`src/rtl/mem_access_stage_pkg.sv`:
```
// Shared MEM-stage types: FSM encoding, register-address width, word-alignment helper.
package mem_access_stage_pkg;

    typedef enum logic {
        IDLE = 1'b0,
        BUSY = 1'b1
    } state_t;

    localparam int REG_ADDR_W = 5;

    localparam logic [1:0] WORD_ALIGN_MASK = 2'b11;

    function automatic logic is_word_aligned(input logic [1:0] addr_lsb);
        return (addr_lsb & WORD_ALIGN_MASK) == 2'b00;
    endfunction

endpackage

```
`src/rtl/mem_access_stage_if.sv`:
```
// Data-memory req/ack bus; master = MEM stage, slave = memory.
interface mem_access_stage_if #(
    parameter int DATA_W = 32
);
    logic              DmemReq;
    logic              DmemWe;
    logic [DATA_W-1:0] DmemAddr;
    logic [DATA_W-1:0] DmemWData;
    logic              DmemAck;
    logic [DATA_W-1:0] DmemRData;

    modport master (
        output DmemReq, DmemWe, DmemAddr, DmemWData,
        input  DmemAck, DmemRData
    );

    modport slave (
        input  DmemReq, DmemWe, DmemAddr, DmemWData,
        output DmemAck, DmemRData
    );
endinterface

```
`src/rtl/mem_access_stage_mem_wb_reg.sv`:
```
// MEM/WB pipeline register: loads every cycle; bubble zeroes all fields.
// Latency one cycle, no backpressure of its own (the writeback side never stalls).
module mem_wb_reg
    import mem_access_stage_pkg::*;
#(
    parameter int DATA_W = 32
) (
    input  logic                  CLK,
    input  logic                  RST,
    input  logic                  bubble,
    input  logic                  reg_write_in,
    input  logic                  memto_reg_in,
    input  logic [DATA_W-1:0]     alu_out_in,
    input  logic [DATA_W-1:0]     read_data_in,
    input  logic [REG_ADDR_W-1:0] write_reg_in,
    input  logic                  stop_in,
    input  logic                  misalign_in,
    input  logic                  bus_err_in,
    output logic                  reg_write_w,
    output logic                  memto_reg_w,
    output logic [DATA_W-1:0]     alu_out_w,
    output logic [DATA_W-1:0]     read_data_w,
    output logic [REG_ADDR_W-1:0] write_reg_w,
    output logic                  stop_w,
    output logic                  misalign_w,
    output logic                  bus_err_w
);

    logic                  reg_write_d, reg_write_q;
    logic                  memto_reg_d, memto_reg_q;
    logic [DATA_W-1:0]     alu_out_d, alu_out_q;
    logic [DATA_W-1:0]     read_data_d, read_data_q;
    logic [REG_ADDR_W-1:0] write_reg_d, write_reg_q;
    logic                  stop_d, stop_q;
    logic                  misalign_d, misalign_q;
    logic                  bus_err_d, bus_err_q;

    always_comb begin
        reg_write_d = reg_write_in;
        memto_reg_d = memto_reg_in;
        alu_out_d   = alu_out_in;
        read_data_d = read_data_in;
        write_reg_d = write_reg_in;
        stop_d      = stop_in;
        misalign_d  = misalign_in;
        bus_err_d   = bus_err_in;
        if (bubble) begin
            reg_write_d = 1'b0;
            memto_reg_d = 1'b0;
            alu_out_d   = '0;
            read_data_d = '0;
            write_reg_d = '0;
            stop_d      = 1'b0;
            misalign_d  = 1'b0;
            bus_err_d   = 1'b0;
        end
    end

    always_ff @(posedge CLK) begin
        if (RST) begin
            reg_write_q <= 1'b0;
            memto_reg_q <= 1'b0;
            alu_out_q   <= '0;
            read_data_q <= '0;
            write_reg_q <= '0;
            stop_q      <= 1'b0;
            misalign_q  <= 1'b0;
            bus_err_q   <= 1'b0;
        end else begin
            reg_write_q <= reg_write_d;
            memto_reg_q <= memto_reg_d;
            alu_out_q   <= alu_out_d;
            read_data_q <= read_data_d;
            write_reg_q <= write_reg_d;
            stop_q      <= stop_d;
            misalign_q  <= misalign_d;
            bus_err_q   <= bus_err_d;
        end
    end

    assign reg_write_w = reg_write_q;
    assign memto_reg_w = memto_reg_q;
    assign alu_out_w   = alu_out_q;
    assign read_data_w = read_data_q;
    assign write_reg_w = write_reg_q;
    assign stop_w      = stop_q;
    assign misalign_w  = misalign_q;
    assign bus_err_w   = bus_err_q;

endmodule

```
`src/rtl/mem_access_stage.sv`:
```
// MEM stage: data-memory access over req/ack, results into MEM/WB; 1 cycle, +N per wait state.
// StallM holds upstream while an access waits for ack; MEM_TIMEOUT_EN adds a bus-error timeout.
module mem_access_stage
    import mem_access_stage_pkg::*;
#(
    parameter int DATA_W  = 32,
    parameter int TIMEOUT = 16
) (
    input  logic                  CLK,
    input  logic                  RST,
    input  logic                  RegWriteM,
    input  logic                  MemtoRegM,
    input  logic                  MemWriteM,
    input  logic                  LoadM,
    input  logic [DATA_W-1:0]     ALUOutM,
    input  logic [REG_ADDR_W-1:0] WriteRegM,
    input  logic [DATA_W-1:0]     WriteDataM,
    input  logic                  StopM,
    output logic                  StallM,
    mem_access_stage_if.master    dmem,
    output logic                  RegWriteW,
    output logic                  MemtoRegW,
    output logic [DATA_W-1:0]     ALUOutW,
    output logic [DATA_W-1:0]     ReadDataW,
    output logic [REG_ADDR_W-1:0] WriteRegW,
    output logic                  StopW,
    output logic                  MisalignW,
    output logic                  BusErrW,
    output logic                  Halted
);

    state_t            state_d, state_q;
    logic [DATA_W-1:0] addr_d, addr_q;
    logic [DATA_W-1:0] wdata_d, wdata_q;
    logic              we_d, we_q;
    logic              halted_d, halted_q;

`ifdef MEM_TIMEOUT_EN
    localparam int TMO_W = $clog2(TIMEOUT + 1);
    logic [TMO_W-1:0] tmo_d, tmo_q;
`else
    logic unused_timeout;
    assign unused_timeout = (TIMEOUT > 0);
`endif

    logic                  memop;
    logic                  aligned;
    logic                  bubble;
    logic                  w_reg_write;
    logic                  w_memto_reg;
    logic [DATA_W-1:0]     w_read_data;
    logic                  w_misalign;
    logic                  w_bus_err;

    assign memop   = LoadM | MemWriteM;
    assign aligned = is_word_aligned(ALUOutM[1:0]);

    always_comb begin
        state_d        = state_q;
        addr_d         = addr_q;
        wdata_d        = wdata_q;
        we_d           = we_q;
`ifdef MEM_TIMEOUT_EN
        tmo_d          = tmo_q;
`endif
        dmem.DmemReq   = 1'b0;
        dmem.DmemWe    = 1'b0;
        dmem.DmemAddr  = '0;
        dmem.DmemWData = '0;
        StallM         = 1'b0;
        bubble         = 1'b0;
        w_reg_write    = RegWriteM;
        w_memto_reg    = MemtoRegM;
        w_read_data    = '0;
        w_misalign     = 1'b0;
        w_bus_err      = 1'b0;

        case (state_q)
            IDLE: begin
                if (memop && !aligned) begin
                    w_reg_write = 1'b0;
                    w_memto_reg = 1'b0;
                    w_misalign  = 1'b0 | 1'b1;
                end else if (memop) begin
                    dmem.DmemReq   = 1'b1;
                    dmem.DmemWe    = MemWriteM;
                    dmem.DmemAddr  = ALUOutM;
                    dmem.DmemWData = WriteDataM;
                    if (dmem.DmemAck) begin
                        // Store wins over load when both flags are set.
                        w_reg_write = RegWriteM & ~MemWriteM;
                        w_read_data = MemWriteM ? '0 : dmem.DmemRData;
                    end else begin
                        StallM  = 1'b1;
                        bubble  = 1'b1;
                        state_d = BUSY;
                        addr_d  = ALUOutM;
                        wdata_d = WriteDataM;
                        we_d    = MemWriteM;
`ifdef MEM_TIMEOUT_EN
                        tmo_d   = '0;
`endif
                    end
                end
            end
            BUSY: begin
                dmem.DmemReq   = 1'b1;
                dmem.DmemWe    = we_q;
                dmem.DmemAddr  = addr_q;
                dmem.DmemWData = wdata_q;
                if (dmem.DmemAck) begin
                    state_d     = IDLE;
                    w_reg_write = RegWriteM & ~we_q;
                    w_read_data = we_q ? '0 : dmem.DmemRData;
`ifdef MEM_TIMEOUT_EN
                end else if (tmo_q == TMO_W'(TIMEOUT)) begin
                    state_d     = IDLE;
                    w_reg_write = 1'b0;
                    w_memto_reg = 1'b0;
                    w_bus_err   = 1'b1;
`endif
                end else begin
                    StallM = 1'b1;
                    bubble = 1'b1;
`ifdef MEM_TIMEOUT_EN
                    tmo_d  = tmo_q + 1'b1;
`endif
                end
            end
        endcase

        // Reset must drop the request in the very cycle it is sampled.
        if (RST) begin
            dmem.DmemReq = 1'b0;
            StallM       = 1'b0;
            state_d      = IDLE;
        end
    end

    assign halted_d = halted_q | (StopM & ~bubble);

    always_ff @(posedge CLK) begin
        if (RST) begin
            state_q  <= IDLE;
            addr_q   <= '0;
            wdata_q  <= '0;
            we_q     <= 1'b0;
            halted_q <= 1'b0;
`ifdef MEM_TIMEOUT_EN
            tmo_q    <= '0;
`endif
        end else begin
            state_q  <= state_d;
            addr_q   <= addr_d;
            wdata_q  <= wdata_d;
            we_q     <= we_d;
            halted_q <= halted_d;
`ifdef MEM_TIMEOUT_EN
            tmo_q    <= tmo_d;
`endif
        end
    end

    assign Halted = halted_q;

    mem_wb_reg #(
        .DATA_W (DATA_W)
    ) u_mem_wb_reg (
        .CLK          (CLK),
        .RST          (RST),
        .bubble       (bubble),
        .reg_write_in (w_reg_write),
        .memto_reg_in (w_memto_reg),
        .alu_out_in   (ALUOutM),
        .read_data_in (w_read_data),
        .write_reg_in (WriteRegM),
        .stop_in      (StopM),
        .misalign_in  (w_misalign),
        .bus_err_in   (w_bus_err),
        .reg_write_w  (RegWriteW),
        .memto_reg_w  (MemtoRegW),
        .alu_out_w    (ALUOutW),
        .read_data_w  (ReadDataW),
        .write_reg_w  (WriteRegW),
        .stop_w       (StopW),
        .misalign_w   (MisalignW),
        .bus_err_w    (BusErrW)
    );

endmodule

```
`src/flat_wrapper.sv`:
```
// flat-port wrapper written by rule: the top's interface ports become plain ports
module mem_access_stage_flat import mem_access_stage_pkg::*;
#(
    parameter int DATA_W  = 32,
    parameter int TIMEOUT = 16
)
  (CLK, RST, RegWriteM, MemtoRegM, MemWriteM, LoadM, ALUOutM, WriteRegM, WriteDataM, StopM, StallM, RegWriteW, MemtoRegW, ALUOutW, ReadDataW, WriteRegW, StopW, MisalignW, BusErrW, Halted, dmem_DmemReq, dmem_DmemWe, dmem_DmemAddr, dmem_DmemWData, dmem_DmemAck, dmem_DmemRData);
  mem_access_stage_if #(.DATA_W(DATA_W)) dmem_i ();
  input  logic CLK;
  input  logic RST;
  input  logic RegWriteM;
  input  logic MemtoRegM;
  input  logic MemWriteM;
  input  logic LoadM;
  input  logic [DATA_W-1:0] ALUOutM;
  input  logic [REG_ADDR_W-1:0] WriteRegM;
  input  logic [DATA_W-1:0] WriteDataM;
  input  logic StopM;
  output logic StallM;
  output logic RegWriteW;
  output logic MemtoRegW;
  output logic [DATA_W-1:0] ALUOutW;
  output logic [DATA_W-1:0] ReadDataW;
  output logic [REG_ADDR_W-1:0] WriteRegW;
  output logic StopW;
  output logic MisalignW;
  output logic BusErrW;
  output logic Halted;
  output wire logic [$bits(dmem_i.DmemReq)-1:0] dmem_DmemReq;
  output wire logic [$bits(dmem_i.DmemWe)-1:0] dmem_DmemWe;
  output wire logic [$bits(dmem_i.DmemAddr)-1:0] dmem_DmemAddr;
  output wire logic [$bits(dmem_i.DmemWData)-1:0] dmem_DmemWData;
  input wire logic [$bits(dmem_i.DmemAck)-1:0] dmem_DmemAck;
  input wire logic [$bits(dmem_i.DmemRData)-1:0] dmem_DmemRData;
  assign dmem_DmemReq = dmem_i.DmemReq;
  assign dmem_DmemWe = dmem_i.DmemWe;
  assign dmem_DmemAddr = dmem_i.DmemAddr;
  assign dmem_DmemWData = dmem_i.DmemWData;
  assign dmem_i.DmemAck = dmem_DmemAck;
  assign dmem_i.DmemRData = dmem_DmemRData;
  mem_access_stage #(.DATA_W(DATA_W), .TIMEOUT(TIMEOUT)) u_core (.CLK(CLK), .RST(RST), .RegWriteM(RegWriteM), .MemtoRegM(MemtoRegM), .MemWriteM(MemWriteM), .LoadM(LoadM), .ALUOutM(ALUOutM), .WriteRegM(WriteRegM), .WriteDataM(WriteDataM), .StopM(StopM), .StallM(StallM), .dmem(dmem_i), .RegWriteW(RegWriteW), .MemtoRegW(MemtoRegW), .ALUOutW(ALUOutW), .ReadDataW(ReadDataW), .WriteRegW(WriteRegW), .StopW(StopW), .MisalignW(MisalignW), .BusErrW(BusErrW), .Halted(Halted));
endmodule
```
`config.mk`:
```
export PLATFORM = ihp-sg13g2
export DESIGN_NAME = mem_access_stage_flat
export DESIGN_NICKNAME = d
export VERILOG_FILES = /design/src/rtl/mem_access_stage_pkg.sv /design/src/rtl/mem_access_stage_if.sv /design/src/rtl/mem_access_stage_mem_wb_reg.sv /design/src/rtl/mem_access_stage.sv /design/src/flat_wrapper.sv
export SDC_FILE = /design/constraint.sdc
export NUM_CORES = 1
export LEC_CHECK = 0
export ABC_AREA = 1
export BUFFER_PORTS_ARGS = -buffer_cell sg13g2_buf_1
export CAP_MARGIN = 0
export CELL_PAD_IN_SITES_DETAIL_PLACEMENT = 1
export CELL_PAD_IN_SITES_GLOBAL_PLACEMENT = 1
export CORE_ASPECT_RATIO = 0.75
export CORE_MARGIN = 22
export CORE_UTILIZATION = 39
export CTS_CLUSTER_DIAMETER = 150
export DETAILED_ROUTE_END_ITERATION = 12
export HOLD_SLACK_MARGIN = 0.08
export PLACE_DENSITY = 0.8
export SLEW_MARGIN = 20
export SYNTH_ARGS = -nofsm -noshare
export SYNTH_HDL_FRONTEND = slang
export SYNTH_SLANG_ARGS = --single-unit
```
`constraint.sdc`:
```
create_clock -name CLK -period 1.4 [get_ports CLK]
set_clock_uncertainty 0.2 [all_clocks]
set_input_delay 0.28 -clock CLK [delete_from_list [all_inputs] [get_ports CLK]]
set_output_delay 0.28 -clock CLK [all_outputs]
set_load 0.005 [all_outputs]
```
=== Word level (Yosys, flattened, before mapping) ===
Index checks and enable logic that the tools add are counted.

* Logic and storage cells: 62
* Register bits: 140

* Reduce and logical (&&, ||, !) cells: 6
* Bitwise operators: 11
* Mux-type cells: 33

{| class="wikitable"
|+ Operators with widths
! kind !! count
|-
| two-way mux 32 bit || 10
|-
| one-hot mux 32 bit (2 select lines) || 3
|-
| two-way mux 1 bit || 16
|-
| one-hot mux 1 bit (2 select lines) || 4
|-
| NOT 1 bit || 6
|-
| AND reduction 4 bit || 1
|-
| bitwise AND 1 bit || 3
|-
| OR reduction 3 bit || 1
|-
| logical NOT 2 bit || 1
|-
| bitwise OR 1 bit || 2
|-
| OR reduction 2 bit || 1
|-
| logical AND 1 bit || 1
|-
| logical NOT 1 bit || 1
|}

=== Logic depth before layout (Yosys ltp) ===
Gate-level depths: netlist (run 1).

* Depth after elaboration: 8
* Gate-level depth with buffers: 10
* Mapped depth without buffers: 7

=== Hierarchy ===
From an unflattened synthesis (run 1), not the netlist that was laid out.

* Cells, all modules: 828
* Area, all modules: 12994.7 µm²

{| class="wikitable"
|+ Modules (own cells, without submodules)
! module !! sequential area each (µm²) !! times used !! area each (µm²) !! cells an instance
|-
| mem_access_stage || 3282.2 || 1 || 7319.3 || 589
|-
| mem_wb_reg || 3625.2 || 1 || 5675.4 || 239
|}

=== Worst setup path before layout (run 1) ===
OpenSTA, ideal clock, no wires.

* Path kind: in2out
* From: in MemWriteM
* To: out dmem_DmemAddr[10]
* Data arrival time: 0.871 ns
* Buffers on the path: 3
* Path slack: 0.049 ns
* Cell stages on the path: 7
* Required time: 0.920 ns
* Cell sequence: nor2_1 > nor2_2 > buf_4 > nand2_1 > buf_4 > buf_1 > o21ai_1

* Cells in the longest elaborated chain, start to end: 4
* Elaborated cells on any way between the ends: 5
* Those cells by class: 3 x mux; 1 x bitwise; 1 x reduce/logical

{| class="wikitable"
|+ Ends and longest elaborated chain
! item !! RTL line !! RTL
|-
| start, declared || flat_wrapper.sv:13 || <nowiki>input logic MemWriteM;</nowiki>
|-
| bitwise OR 1 bit (*) || mem_access_stage.sv:55 || <nowiki>assign memop = LoadM | MemWriteM;</nowiki>
|-
| two-way mux 32 bit / logical AND 1 bit (equally long branches) || mem_access_stage.sv:84, mem_access_stage.sv:80 ||
|-
| two-way mux 32 bit (*) || mem_access_stage.sv:80 || <nowiki>if (memop && !aligned) begin</nowiki>
|-
| one-hot mux 32 bit (2 select lines) (*) || mem_access_stage.sv:78 || <nowiki>case (state_q)</nowiki>
|-
| end, declared || flat_wrapper.sv:31 || <nowiki>output wire logic [$bits(dmem_i.DmemAddr)-1:0] dmem_DmemAddr;</nowiki>
|}

Mark *: on every way between the ends. The rest lies on a longest branch, timed or not.

=== Worst setup path after layout (run 1) ===
* From: reg u_core.state_q
* To: out dmem_DmemAddr[2]

* Cells in the longest elaborated chain, start to end: 2

{| class="wikitable"
|+ Ends and longest elaborated chain
! item !! RTL line !! RTL
|-
| start, declared || mem_access_stage.sv:32 || <nowiki>state_t state_d, state_q;</nowiki>
|-
| start signal, assigned || mem_access_stage.sv:153 || <nowiki>state_q <= state_d;</nowiki>
|-
| NOT 1 bit || mem_access_stage.sv:78 ||
|-
| one-hot mux 32 bit (2 select lines) (*) || mem_access_stage.sv:78 ||
|}

Marks and branches as above.

==> results of run 1 <==
[worst paths after layout]
check                                         to  cells past startpoint
setup / recovery                dmem_DmemAddr[2]                      6
setup reg to reg   u_core.addr_q[6]$_SDFFE_PP0P_                     10
hold / removal    u_core.wdata_q[8]$_SDFFE_PP0P_                      2
hold reg to reg   u_core.wdata_q[8]$_SDFFE_PP0P_                      2
[metrics by stage]
stage | hold slack [ns] | area [um2] | setup TNS (ns)
after floorplan | 0.0524 | 12900 | 0
after global placement | 0.0654 | 15600 | -10.04
after detailed placement | 0.0727 | 15600 | -18.55
after CTS | 0.0803 | 19100 | -12.57
after global routing | 0.109 | 19800 | -22.59
final | 0.104 | 19800 | -15.64
[worst register-to-register path, stage by stage (launching register included)]
cell and delay, ns:
dfrbpq_2 0.18, nor2_2 0.08, nand2_2 0.13, buf_8 0.13, buf_2 0.09, nor2_2 0.11
buf_2 0.11, buf_8 0.09, buf_8 0.08, nor2_1 0.04, nor2_1 0.08
[kinds of logic after synthesis]
kind of cell           count (synthesis)  share of synthesized area, %
AO/OA/AOI/OAI                         65                          4.94
buffers and inverters                168                          9.70
flip-flops                           140                          57.5
other                                  2                         0.122
AND/OR/NAND/NOR                      411                          27.7
[power by group through the flow]
stage	sequential, W	combinational, W	clock [W]
final	0.00565	0.00110	0.00499
after global routing	0.00566	0.00120	0.00523
after CTS	0.00565	0.000962	0.00494
after detailed placement	0.00569	0.000740	0
after global placement	0.00569	0.000719	0
after floorplan	0.00568	0.000358	0
[sequential cells by signal (all words and copies together), names as in the netlist]
signal                           count
u_core.Halted                        1
u_core.state_q                       1
u_core.u_mem_wb_reg.memto_reg_w      1
u_core.u_mem_wb_reg.reg_write_w      1
u_core.u_mem_wb_reg.read_data_w     32
u_core.addr_q                       32
u_core.we_q                          1
u_core.u_mem_wb_reg.alu_out_w       32
u_core.u_mem_wb_reg.misalign_w       1
u_core.u_mem_wb_reg.write_reg_w      5
u_core.u_mem_wb_reg.stop_w           1
u_core.wdata_q                      32
[cell usage in the layout (no fill, tap or decap)]
cell type,count
buf_1,245
nor2_1,156
tiehi,140
dfrbpq_1,139
nand2_1,130
inv_1,116
dlygate4sd3_1,104
buf_2,84
buf_8,73
o21ai_1,63
nand4_1,63
nor3_1,26
buf_16,24
buf_4,13
nand2_2,9
nor3_2,9
nor2_2,8
nor2b_1,7
nand3_1,2
inv_4,1
a21oi_2,1
inv_2,1
a21oi_1,1
nand3b_1,1
tielo,1
dlygate4sd2_1,1
dfrbpq_2,1
[layer usage]
layer   GRT usage, %  up-vias
Metal5             0        -
Metal3          15.4      256
Metal2          31.3     3625
Metal4         0.639        0
Metal1             -     3703
[cell type report]
| type | instances | area, um2 | area share (%) |
|---|---|---|---|
| Sequential cell | 140 | 6860 | 34.6 |
| Timing Repair Buffer | 495 | 5750 | 29.0 |
| Multi-Input combinational cell | 476 | 4020 | 20.3 |
| Clock buffer | 49 | 1500 | 7.60 |
| Tie cell | 141 | 1020 | 5.17 |
| Inverter | 106 | 584 | 2.95 |
| Clock inverter | 12 | 65.3 | 0.330 |
[repair_timing]
item	CTS	global route
resized for setup	59	110
hold buffers	105	0
endpoints found under the setup margin	67	137
setup buffers	5	12
pin swaps	5	40
endpoints found under the hold margin	137	0
gates cloned	0	0
==> key figures, run 1 <==
Flow run
  • Maxcap violations: 0

Floorplan
  • Initial Util: 40.1%
  • Die width: 246 um
  • Core area: 29,700 um2
  • Tap cells: 0
  • Die area: 48,100 um2
  • DIE HEIGHT: between 150 and 200 um
  • Top Ports: about 250
  • Row count: 39

Critical path
  • CP max FO: 5
  • Delay-heaviest family, CP: buffers and inverters
  • Crit-path cells: nor2_2 -> nand2_2 -> buf_8 -> buf_8 -> o21ai_1 -> buf_2
  • CP startpoint: u_core.state_q$_DFF_P_
  • Crit path arrival time: between 1 and 1.5 ns
  • R2R Setup Slk: -0.04 ns
  • Largest stage delay, worst path: roughly 0.18 ns
  • Critical Path Slowest Stage Cell: dfrbpq_2
  • Cell mode on critical path: buf_8
  • CP endpoint kind: output port
  • Reg2reg start: u_core.state_q$_DFF_P_
  • CP startpoint kind: register
  • Crit path required time: 0.92 ns
  • Setup CP Type: reg2out
  • Bufs and invs on worst path: 3

Drt
  • WL Metal2: about 25 mm
  • Post-DR vias/cell: ~5.3
  • Metal3 wire length: about 16 mm
  • DRC: 0
  • Routed length on Metal4: ~2.2 mm
  • First-pass DRT Iterations: 5
  • DRT Wirelength: roughly 44 mm
  • Highest Signal Layer: Metal4
  • DRT iter0 DRCs: about 530
  • Vias post-DR: approximately 7,600
  • Post-route ant nets: 0
  • Post-DR wirelength/cell: around 30 um

Power
  • P_int: around 0.0096 W
  • Total power: about 0.012 W
  • Pwr per Cell Area: 593 nW/um2
  • Switching Share: a little under a fifth
  • Flop pwr share: 48.1%
  • IR drop worst, VDD: around 14 mV
  • Clock network power share: 42.5%
  • LEAKAGE: ~610 nW
  • Comb pwr share: a little under a tenth
  • P_sw: approximately 0.0022 W

Synthesis
  • Synth area leader: dfrbpq_1
  • Main flop type after synthesis: dfrbpq_1
  • FF+latch count, synth: 140
  • Syn Inst Count: between 700 and 800
  • Distinct cells, synth: 18
  • Seq/Total Area, Yosys: around 57%
  • Syn_area_per_cell: approximately 15 um2
  • Top cell type's share of synthesized area: 57.5%
  • Post-Synthesis Cell Area: approximately 12,000 um2
  • Commonest cells post-synth: nor2_1, dfrbpq_1, nand2_1
  • Synth Warn #: 1
  • Top cells by area, synth: dfrbpq_1, nor2_1, nand2_1
  • Top-count cell post-synth: nor2_1

Clock tree
  • Worst skew pair latency: ~0.36 ns
  • CTS tree: done
  • CTS Buf Count: between 40 and 50
  • CTS Buffer Depth: 3
  • CTS Root Buffer Type: buf_8
  • Clock H-tree levels: 5
  • Clock slew at the register clock pins of the worst setup and hold paths: roughly 0.020 ns
  • Clock tree sinks: 140

Place
  • Buffers added on ports: ~250
  • Dpl ws: -0.172 ns
  • DP Cell Count: around 1,200
  • Post-DP HPWL: 27.1 mm
  • RD Place Congestion: 0.585

Global route
  • GR Overflow Total: 0
  • GRT Resource Usage Total: a little under an eighth
  • Vias in the first global route: just under 8,000
  • First-pass GRT wire length: ~60 mm
  • Largest net degree at the start of global routing: 17
  • Antenna violations before repair: 0

Layout
  • Finished Core Util: between 60% and 70%
  • Filler cell count in the final layout: 2,020
  • Area grow syn2layout: 66.0%
  • Layout cell share with drive strength beyond 1: about 16%
  • Antenna Cells: 0
  • Post-Layout Cell Count: ~1,400
  • Layout Nets: 1,518

Status
  • Status: complete, but fails checks
  • Failing checks: fanout limit, setup timing

Timing
  • Final Max Tran Viols: 0
  • Unrepaired setup endpoints after global routing: true
  • Final Hold Fails: 0
  • Fin crit period: approximately 1.7 ns
  • Final period util: 122%
  • Setup WS post-layout: -0.306 ns
  • Final setup viols: 83
  • Slew HR: 92.4%
  • Max Freq: 586 MHz
  • Max-fanout violation count: 1
  • Slew at the pin closest to its max-slew limit: about 0.19 ns

Hold path
  • Hold Startpoint: u_core.wdata_q[8]$_SDFFE_PP0P_
  • Worst Hold Class: reg2reg
Power figures use the tool's default switching activity.
==> run 2: changes to the inputs <==
SETUP_SLACK_MARGIN = 0.1   (was default)
==> key figures, run 2 (synthesis results as in run 1) <==
Status
  • Status: complete, but fails checks
  • Failing checks: fanout limit, setup timing

Timing
  • Final Hold Fails: 0 (unchanged)
  • Final Max Tran Viols: 0 (unchanged)
  • Max-fanout violation count: 1 (unchanged)
  • Unrepaired setup endpoints after global routing: true
  • Final period util: 121% (-0.51 points)
  • Slew HR: 92.2% (-0.18 points)
  • Max Freq: 589 MHz (+0.42%)
  • Setup_tns: -23.06 ns (-7.42 ns)
  • Fin crit period: 1.70 ns (-0.00711 ns)
  • Slew at the pin closest to its max-slew limit: 0.196 ns (+0.00443 ns)
  • Final setup viols: 131 (+58%)
  • Setup WS post-layout: -0.298 ns (+0.00711 ns)
  • Hold slack: 0.0897 ns (-0.0146 ns)

Critical path
  • R2R Path End: u_core.wdata_q[22]$_SDFFE_PP0P_
  • Crit path required time: 0.92 ns (about the same)
  • Reg2reg start: u_core.state_q$_DFF_P_
  • CP max FO: 7 (+2)
  • CP endpoint kind: output port
  • R2R Setup Slk: -0.23 ns (-0.19 ns)
  • Setup CP Type: reg2out
  • CP startpoint kind: register
  • R2r worst-path depth: 12 (+2)
  • Crit path arrival time: 1.22 ns (about the same)

Layout
  • Layout cell share with drive strength beyond 1: 20.9% (+5.1 points)
  • Most frequent cells in the layout: buf_1, tiehi, dfrbpq_1, nand2_1, inv_1
  • Antenna Cells: 0 (unchanged)
  • Post-Layout Cell Count: 1,434 (+1.1%)
  • Most common cell after layout, fill and taps aside: buf_1
  • Area grow syn2layout: 73.8%
  • Layout Nets: 1,533 (+0.99%)

Clock tree
  • CTS tree: done
  • Worst skew pair latency: 0.37 ns (about the same)
  • Clock slew at the register clock pins of the worst setup and hold paths: 0.03 ns (about the same)
  • CTS Buf Count: 49 (unchanged)
  • CTS Root Buffer Type: buf_8
  • Clock H-tree levels: 5 (unchanged)
  • CTS Buffer Depth: 3 (unchanged)
  • Hold-fix buffers at CTS: 105 (unchanged)
  • Clock tree sinks: 140 (unchanged)

Floorplan
  • Row count: 39 (unchanged)
  • DIE HEIGHT: 195 um (unchanged)
  • Core area: 29,700 um2 (unchanged)
  • Tap cells: 0 (unchanged)
  • Initial Util: 40.1% (unchanged)
  • Top Ports: 251 (unchanged)
  • Die width: 246 um (unchanged)
  • Die area: 48,100 um2 (unchanged)

Power
  • LEAKAGE: 574 nW (-5.8%)
  • Pwr per Cell Area: 580 nW/um2 (-2.3%)
  • Total power: 0.0120 W (+2.3%)
  • IR drop worst, VDD: 23.6 mV (+68%)

Global route
  • First-pass GRT wire length: 62.9 mm (+2.2%)
  • Largest net degree at the start of global routing: 17 (unchanged)
  • GRT Resource Usage Total: 11.6% (+0.26 points)
  • Vias in the first global route: 7,781 (+0.45%)
  • GR Overflow Total: 0 (unchanged)
  • Antenna violations before repair: 0 (unchanged)

Hold path
  • Hold path cells: 5 (+3)
  • Hold Path End: u_core.addr_q[25]$_SDFFE_PP0P_
  • Hold Startpoint: dmem_DmemAck
  • Worst Hold Class: in2reg

Drt
  • Vias post-DR: 8,112 (+7.0%)
  • DRC: 0 (unchanged)
  • Post-DR vias/cell: 5.66 (+5.8%)
  • Post-DR wirelength/cell: 34.6 um (+13%)
  • First-pass DRT Iterations: 5 (unchanged)
  • Post-route ant nets: 0 (unchanged)
  • DRT iter0 DRCs: 631 (+18%)
  • DRT Wirelength: 49.7 mm (+14%)

Flow run
  • Maxcap violations: 0 (unchanged)

Place
  • RD Place Congestion: 0.585 (unchanged)
  • Buffers added on ports: 249 (unchanged)
  • DP Cell Count: 1,241 (unchanged)
  • Post-DP HPWL: 27.1 mm (unchanged)
  • Dpl ws: -0.172 ns (unchanged)
-- run 2: report_power, final --
| group | internal, W | switching, W |
|---|---|---|
| Clock | 0.00342 | 0.00164 |
| Sequential | 0.00561 | 0.0000557 |
| Combinational | 0.000661 | 0.000634 |
-- run 2: per-layer routing --
layer   vias to the layer above  global-route usage (%)  wire [um]
Metal5                        -                       0          9
Metal4                        4                  0.0990       2730
Metal3                      335                    15.5      17900
Metal2                     4039                    32.8      29000
Metal1                     3734                       -          -
-- run 2: cell type report --
class | instances | area (um2)
fill | 1946 | 8990
timing repair buffer | 510 | 6410
clock buffer | 49 | 1500
tie | 141 | 1020
clock inverter | 12 | 65.3
inverter | 106 | 581
multi-input combinational | 476 | 4290
sequential | 140 | 6860
-- run 2: what timing repair did --
action | CTS | global route
setup endpoints to repair | 114 | 184
pin swaps | 5 | 36
gates cloned | 0 | 0
gates resized for setup | 80 | 195
hold endpoints to repair | 137 | 1
setup buffers | 6 | 21
-- run 2: how the worst max path moves through the flow --
stage	from	endpoint	slack, ns
after floorplan	MemWriteM	dmem_DmemAddr[10]	0.05
after detailed placement	MemWriteM	u_core.addr_q[16]$_SDFFE_PP0P_	-0.17
after global placement	MemWriteM	u_core.wdata_q[9]$_SDFFE_PP0P_	-0.12
final	u_core.state_q$_DFF_P_	dmem_DmemAddr[31]	-0.30
after global routing	u_core.state_q$_DFF_P_	dmem_DmemAddr[14]	-0.38
after CTS	u_core.state_q$_DFF_P_	dmem_DmemAddr[12]	-0.23
-- run 2: critical path, stage by stage (launching register included) --
cell and delay, ns:
dfrbpq_2 0.19, nor2_2 0.07, nand2_2 0.12, buf_8 0.14, buf_16 0.08, o21ai_1 0.13
buf_2 0.12
-- run 2: stage by stage --
stage	utilization, %	area, um2
floorplan	-	12900
detailed placement	52.4	15600
global route	69.8	20700
global placement	52.4	15600
finish	69.8	20700
CTS	65.0	19300
==> run 3: changes to the inputs <==
PLACE_DENSITY = 0.79   (was 0.8)
==> key figures, run 3 (synthesis results as in run 1) <==
Place
  • Post-DP HPWL: 26.7 mm (-1.6%)
  • Buffers added on ports: 249 (unchanged)
  • RD Place Congestion: 0.594 (+1.6%)

Drt
  • Metal3 wire length: 15.3 mm (-15%)
  • Post-DR vias/cell: 5.19 (-8.2%)
  • DRT Wirelength: 40.3 mm (-19%)
  • WL Metal2: 23.4 mm (-19%)
  • Post-DR wirelength/cell: 28.8 um (-17%)
  • Routed length on Metal4: 1.69 mm (-38%)
  • Vias post-DR: 7,272 (-10%)
  • First-pass DRT Iterations: 4 (-1)
  • DRT iter0 DRCs: 361 (-43%)
  • Post-route ant nets: 0 (unchanged)
  • DRC: 0 (unchanged)

Power
  • Comb pwr share: 8.6% (-2.2 points)
  • P_int: 0.00950 W (-1.9%)
  • Flop pwr share: 48.9% (+1.8 points)
  • Clock network power share: 42.6% (+0.5 points)
  • IR drop worst, VDD: 22.5 mV (-5.0%)
  • Switching Share: 17.9% (-1.5 points)
  • Pwr per Cell Area: 607 nW/um2 (+4.7%)
  • LEAKAGE: 649 nW (+13%)
  • P_sw: 0.00207 W (-11%)

Global route
  • GR Overflow Total: 0 (unchanged)
  • Largest net degree at the start of global routing: 17 (unchanged)
  • First-pass GRT wire length: 59.9 mm (-4.8%)
  • Antenna violations before repair: 0 (unchanged)
  • Vias in the first global route: 7,684 (-1.2%)
  • GRT Resource Usage Total: 11.0% (-0.61 points)

Timing
  • Max Freq: 581 MHz (-1.2%)
  • Final Max Tran Viols: 0 (unchanged)
  • Unrepaired setup endpoints after global routing: true
  • Setup_tns: -14.68 ns (+8.38 ns)
  • Slew at the pin closest to its max-slew limit: 0.175 ns (-0.0205 ns)
  • Fin crit period: 1.72 ns (+0.0214 ns)
  • Hold slack: 0.0730 ns (-0.0167 ns)
  • Max-fanout violation count: 1 (unchanged)
  • Final setup viols: 67 (-49%)
  • Final Hold Fails: 0 (unchanged)
  • Final period util: 123% (+1.5 points)
  • Setup WS post-layout: -0.320 ns (-0.0214 ns)
  • Slew HR: 93.0% (+0.82 points)

Layout
  • Most frequent cells in the layout: buf_1, nor2_1, tiehi, dfrbpq_1, nand2_1
  • Layout cell share with drive strength beyond 1: 12.0% (-8.9 points)
  • Antenna Cells: 0 (unchanged)
  • Layout Nets: 1,499 (-2.2%)
  • Finished Core Util: 64.2% (-5.6 points)
  • Area of the multi-input gates: 3940 um2 (-8.0%)
  • Filler cell count in the final layout: 2,025 (+4.1%)
  • Most common cell after layout, fill and taps aside: buf_1
  • Area grow syn2layout: 59.9%
  • Register area: 6860 um2 (unchanged)

Critical path
  • Crit path arrival time: 1.24 ns (+0.02 ns)
  • CP endpoint kind: output port
  • Cell mode on critical path: buf_8
  • CP startpoint kind: register
  • CP max FO: 7 (unchanged)
  • Crit-path cells: nor2_2 -> nand2_2 -> buf_8 -> buf_8 -> o21ai_1 -> buf_2
  • Crit path required time: 0.92 ns (about the same)
  • Setup CP Type: reg2out
  • Critical Path Slowest Stage Cell: dfrbpq_2
  • Largest stage delay, worst path: 0.19 ns (about the same)
  • Delay-heaviest family, CP: buffers and inverters
  • Bufs and invs on worst path: 3 (unchanged)

Floorplan
  • Top Ports: 251 (unchanged)
  • DIE HEIGHT: 195 um (unchanged)
  • Tap cells: 0 (unchanged)
  • Die area: 48,100 um2 (unchanged)
  • Core area: 29,700 um2 (unchanged)
  • Row count: 39 (unchanged)
  • Die width: 246 um (unchanged)
  • Initial Util: 40.1% (unchanged)

Status
  • Failing checks: fanout limit, setup timing
  • Status: complete, but fails checks

Clock tree
  • CTS tree: done
  • CTS Root Buffer Type: buf_8
  • Clock slew at the register clock pins of the worst setup and hold paths: 0.03 ns (about the same)
  • CTS Buf Count: 49 (unchanged)
  • Clock tree sinks: 140 (unchanged)
  • Worst skew pair latency: 0.36 ns (about the same)
  • Clock H-tree levels: 5 (unchanged)
  • CTS Buffer Depth: 3 (unchanged)

Hold path
  • Worst Hold Class: reg2reg

Flow run
  • Maxcap violations: 0 (unchanged)
[run 3: power groups by stage]
| stage | clock [W] | combinational, W | sequential, W |
|---|---|---|---|
| floorplan | 0 | 0.000358 | 0.00568 |
| global placement | 0 | 0.000691 | 0.00569 |
| detailed placement | 0 | 0.000711 | 0.00569 |
| CTS | 0.00493 | 0.000921 | 0.00565 |
| global route | 0.00518 | 0.00109 | 0.00566 |
| finish | 0.00493 | 0.000989 | 0.00565 |
[run 3: final timing paths]
kind / from / end / slack (ns) / cells past startpoint
max reg2reg: u_core.state_q$_DFF_P_ / u_core.addr_q[12]$_SDFFE_PP0P_ / 0.04 / 9
min: u_core.addr_q[1]$_SDFFE_PP0P_ / u_core.addr_q[1]$_SDFFE_PP0P_ / 0.07 / 2
max: u_core.state_q$_DFF_P_ / dmem_DmemWData[26] / -0.32 / 6
min reg2reg: u_core.addr_q[1]$_SDFFE_PP0P_ / u_core.addr_q[1]$_SDFFE_PP0P_ / 0.07 / 2
[run 3: through the flow]
step | cell area, um2 | power (W) | cells | setup slack (ns)
after floorplan | 12900 | 0.00604 | 925 | 0.0494
after global placement | 15300 | 0.00638 | 1226 | -0.189
after detailed placement | 15300 | 0.00640 | 1226 | -0.262
after CTS | 18800 | 0.0115 | 1396 | -0.246
after global routing | 19100 | 0.0119 | 1400 | -0.400
final | 19100 | 0.0116 | 1400 | -0.320
[run 3: area by class of cell]
cell class / count / area share (%)
multi-input cells: 476 / 20.7
flip-flops and latches: 140 / 36.0
repair buffers: 476 / 26.7
tie cells: 141 / 5.37
clock inverters: 12 / 0.342
clock buffers: 49 / 7.89
inverters: 106 / 3.04
[run 3: routing by layer]
layer / part of all wire [%] / up-vias / GRT usage [%]
Metal3: 38 / 201 / 15.1
Metal5: 0.0099 / - / 0
Metal1: - / 3665 / -
Metal4: 4.2 / 2 / 0.909
Metal2: 58 / 3404 / 29.7
[run 3: tightest hold or removal path, cell delays in order (launching register included)]
cell	delay (ns)
dfrbpq_1	0.17
inv_1	0.03
nor3_1	0.03
[run 3: timing repair]
action,4_1_cts,5_1_grt
setup buffers,0,4
endpoints found under the setup margin,109,170
resized for setup,51,43
pin swaps,2,4
hold endpoints to repair,136,0
hold buffers,109,0
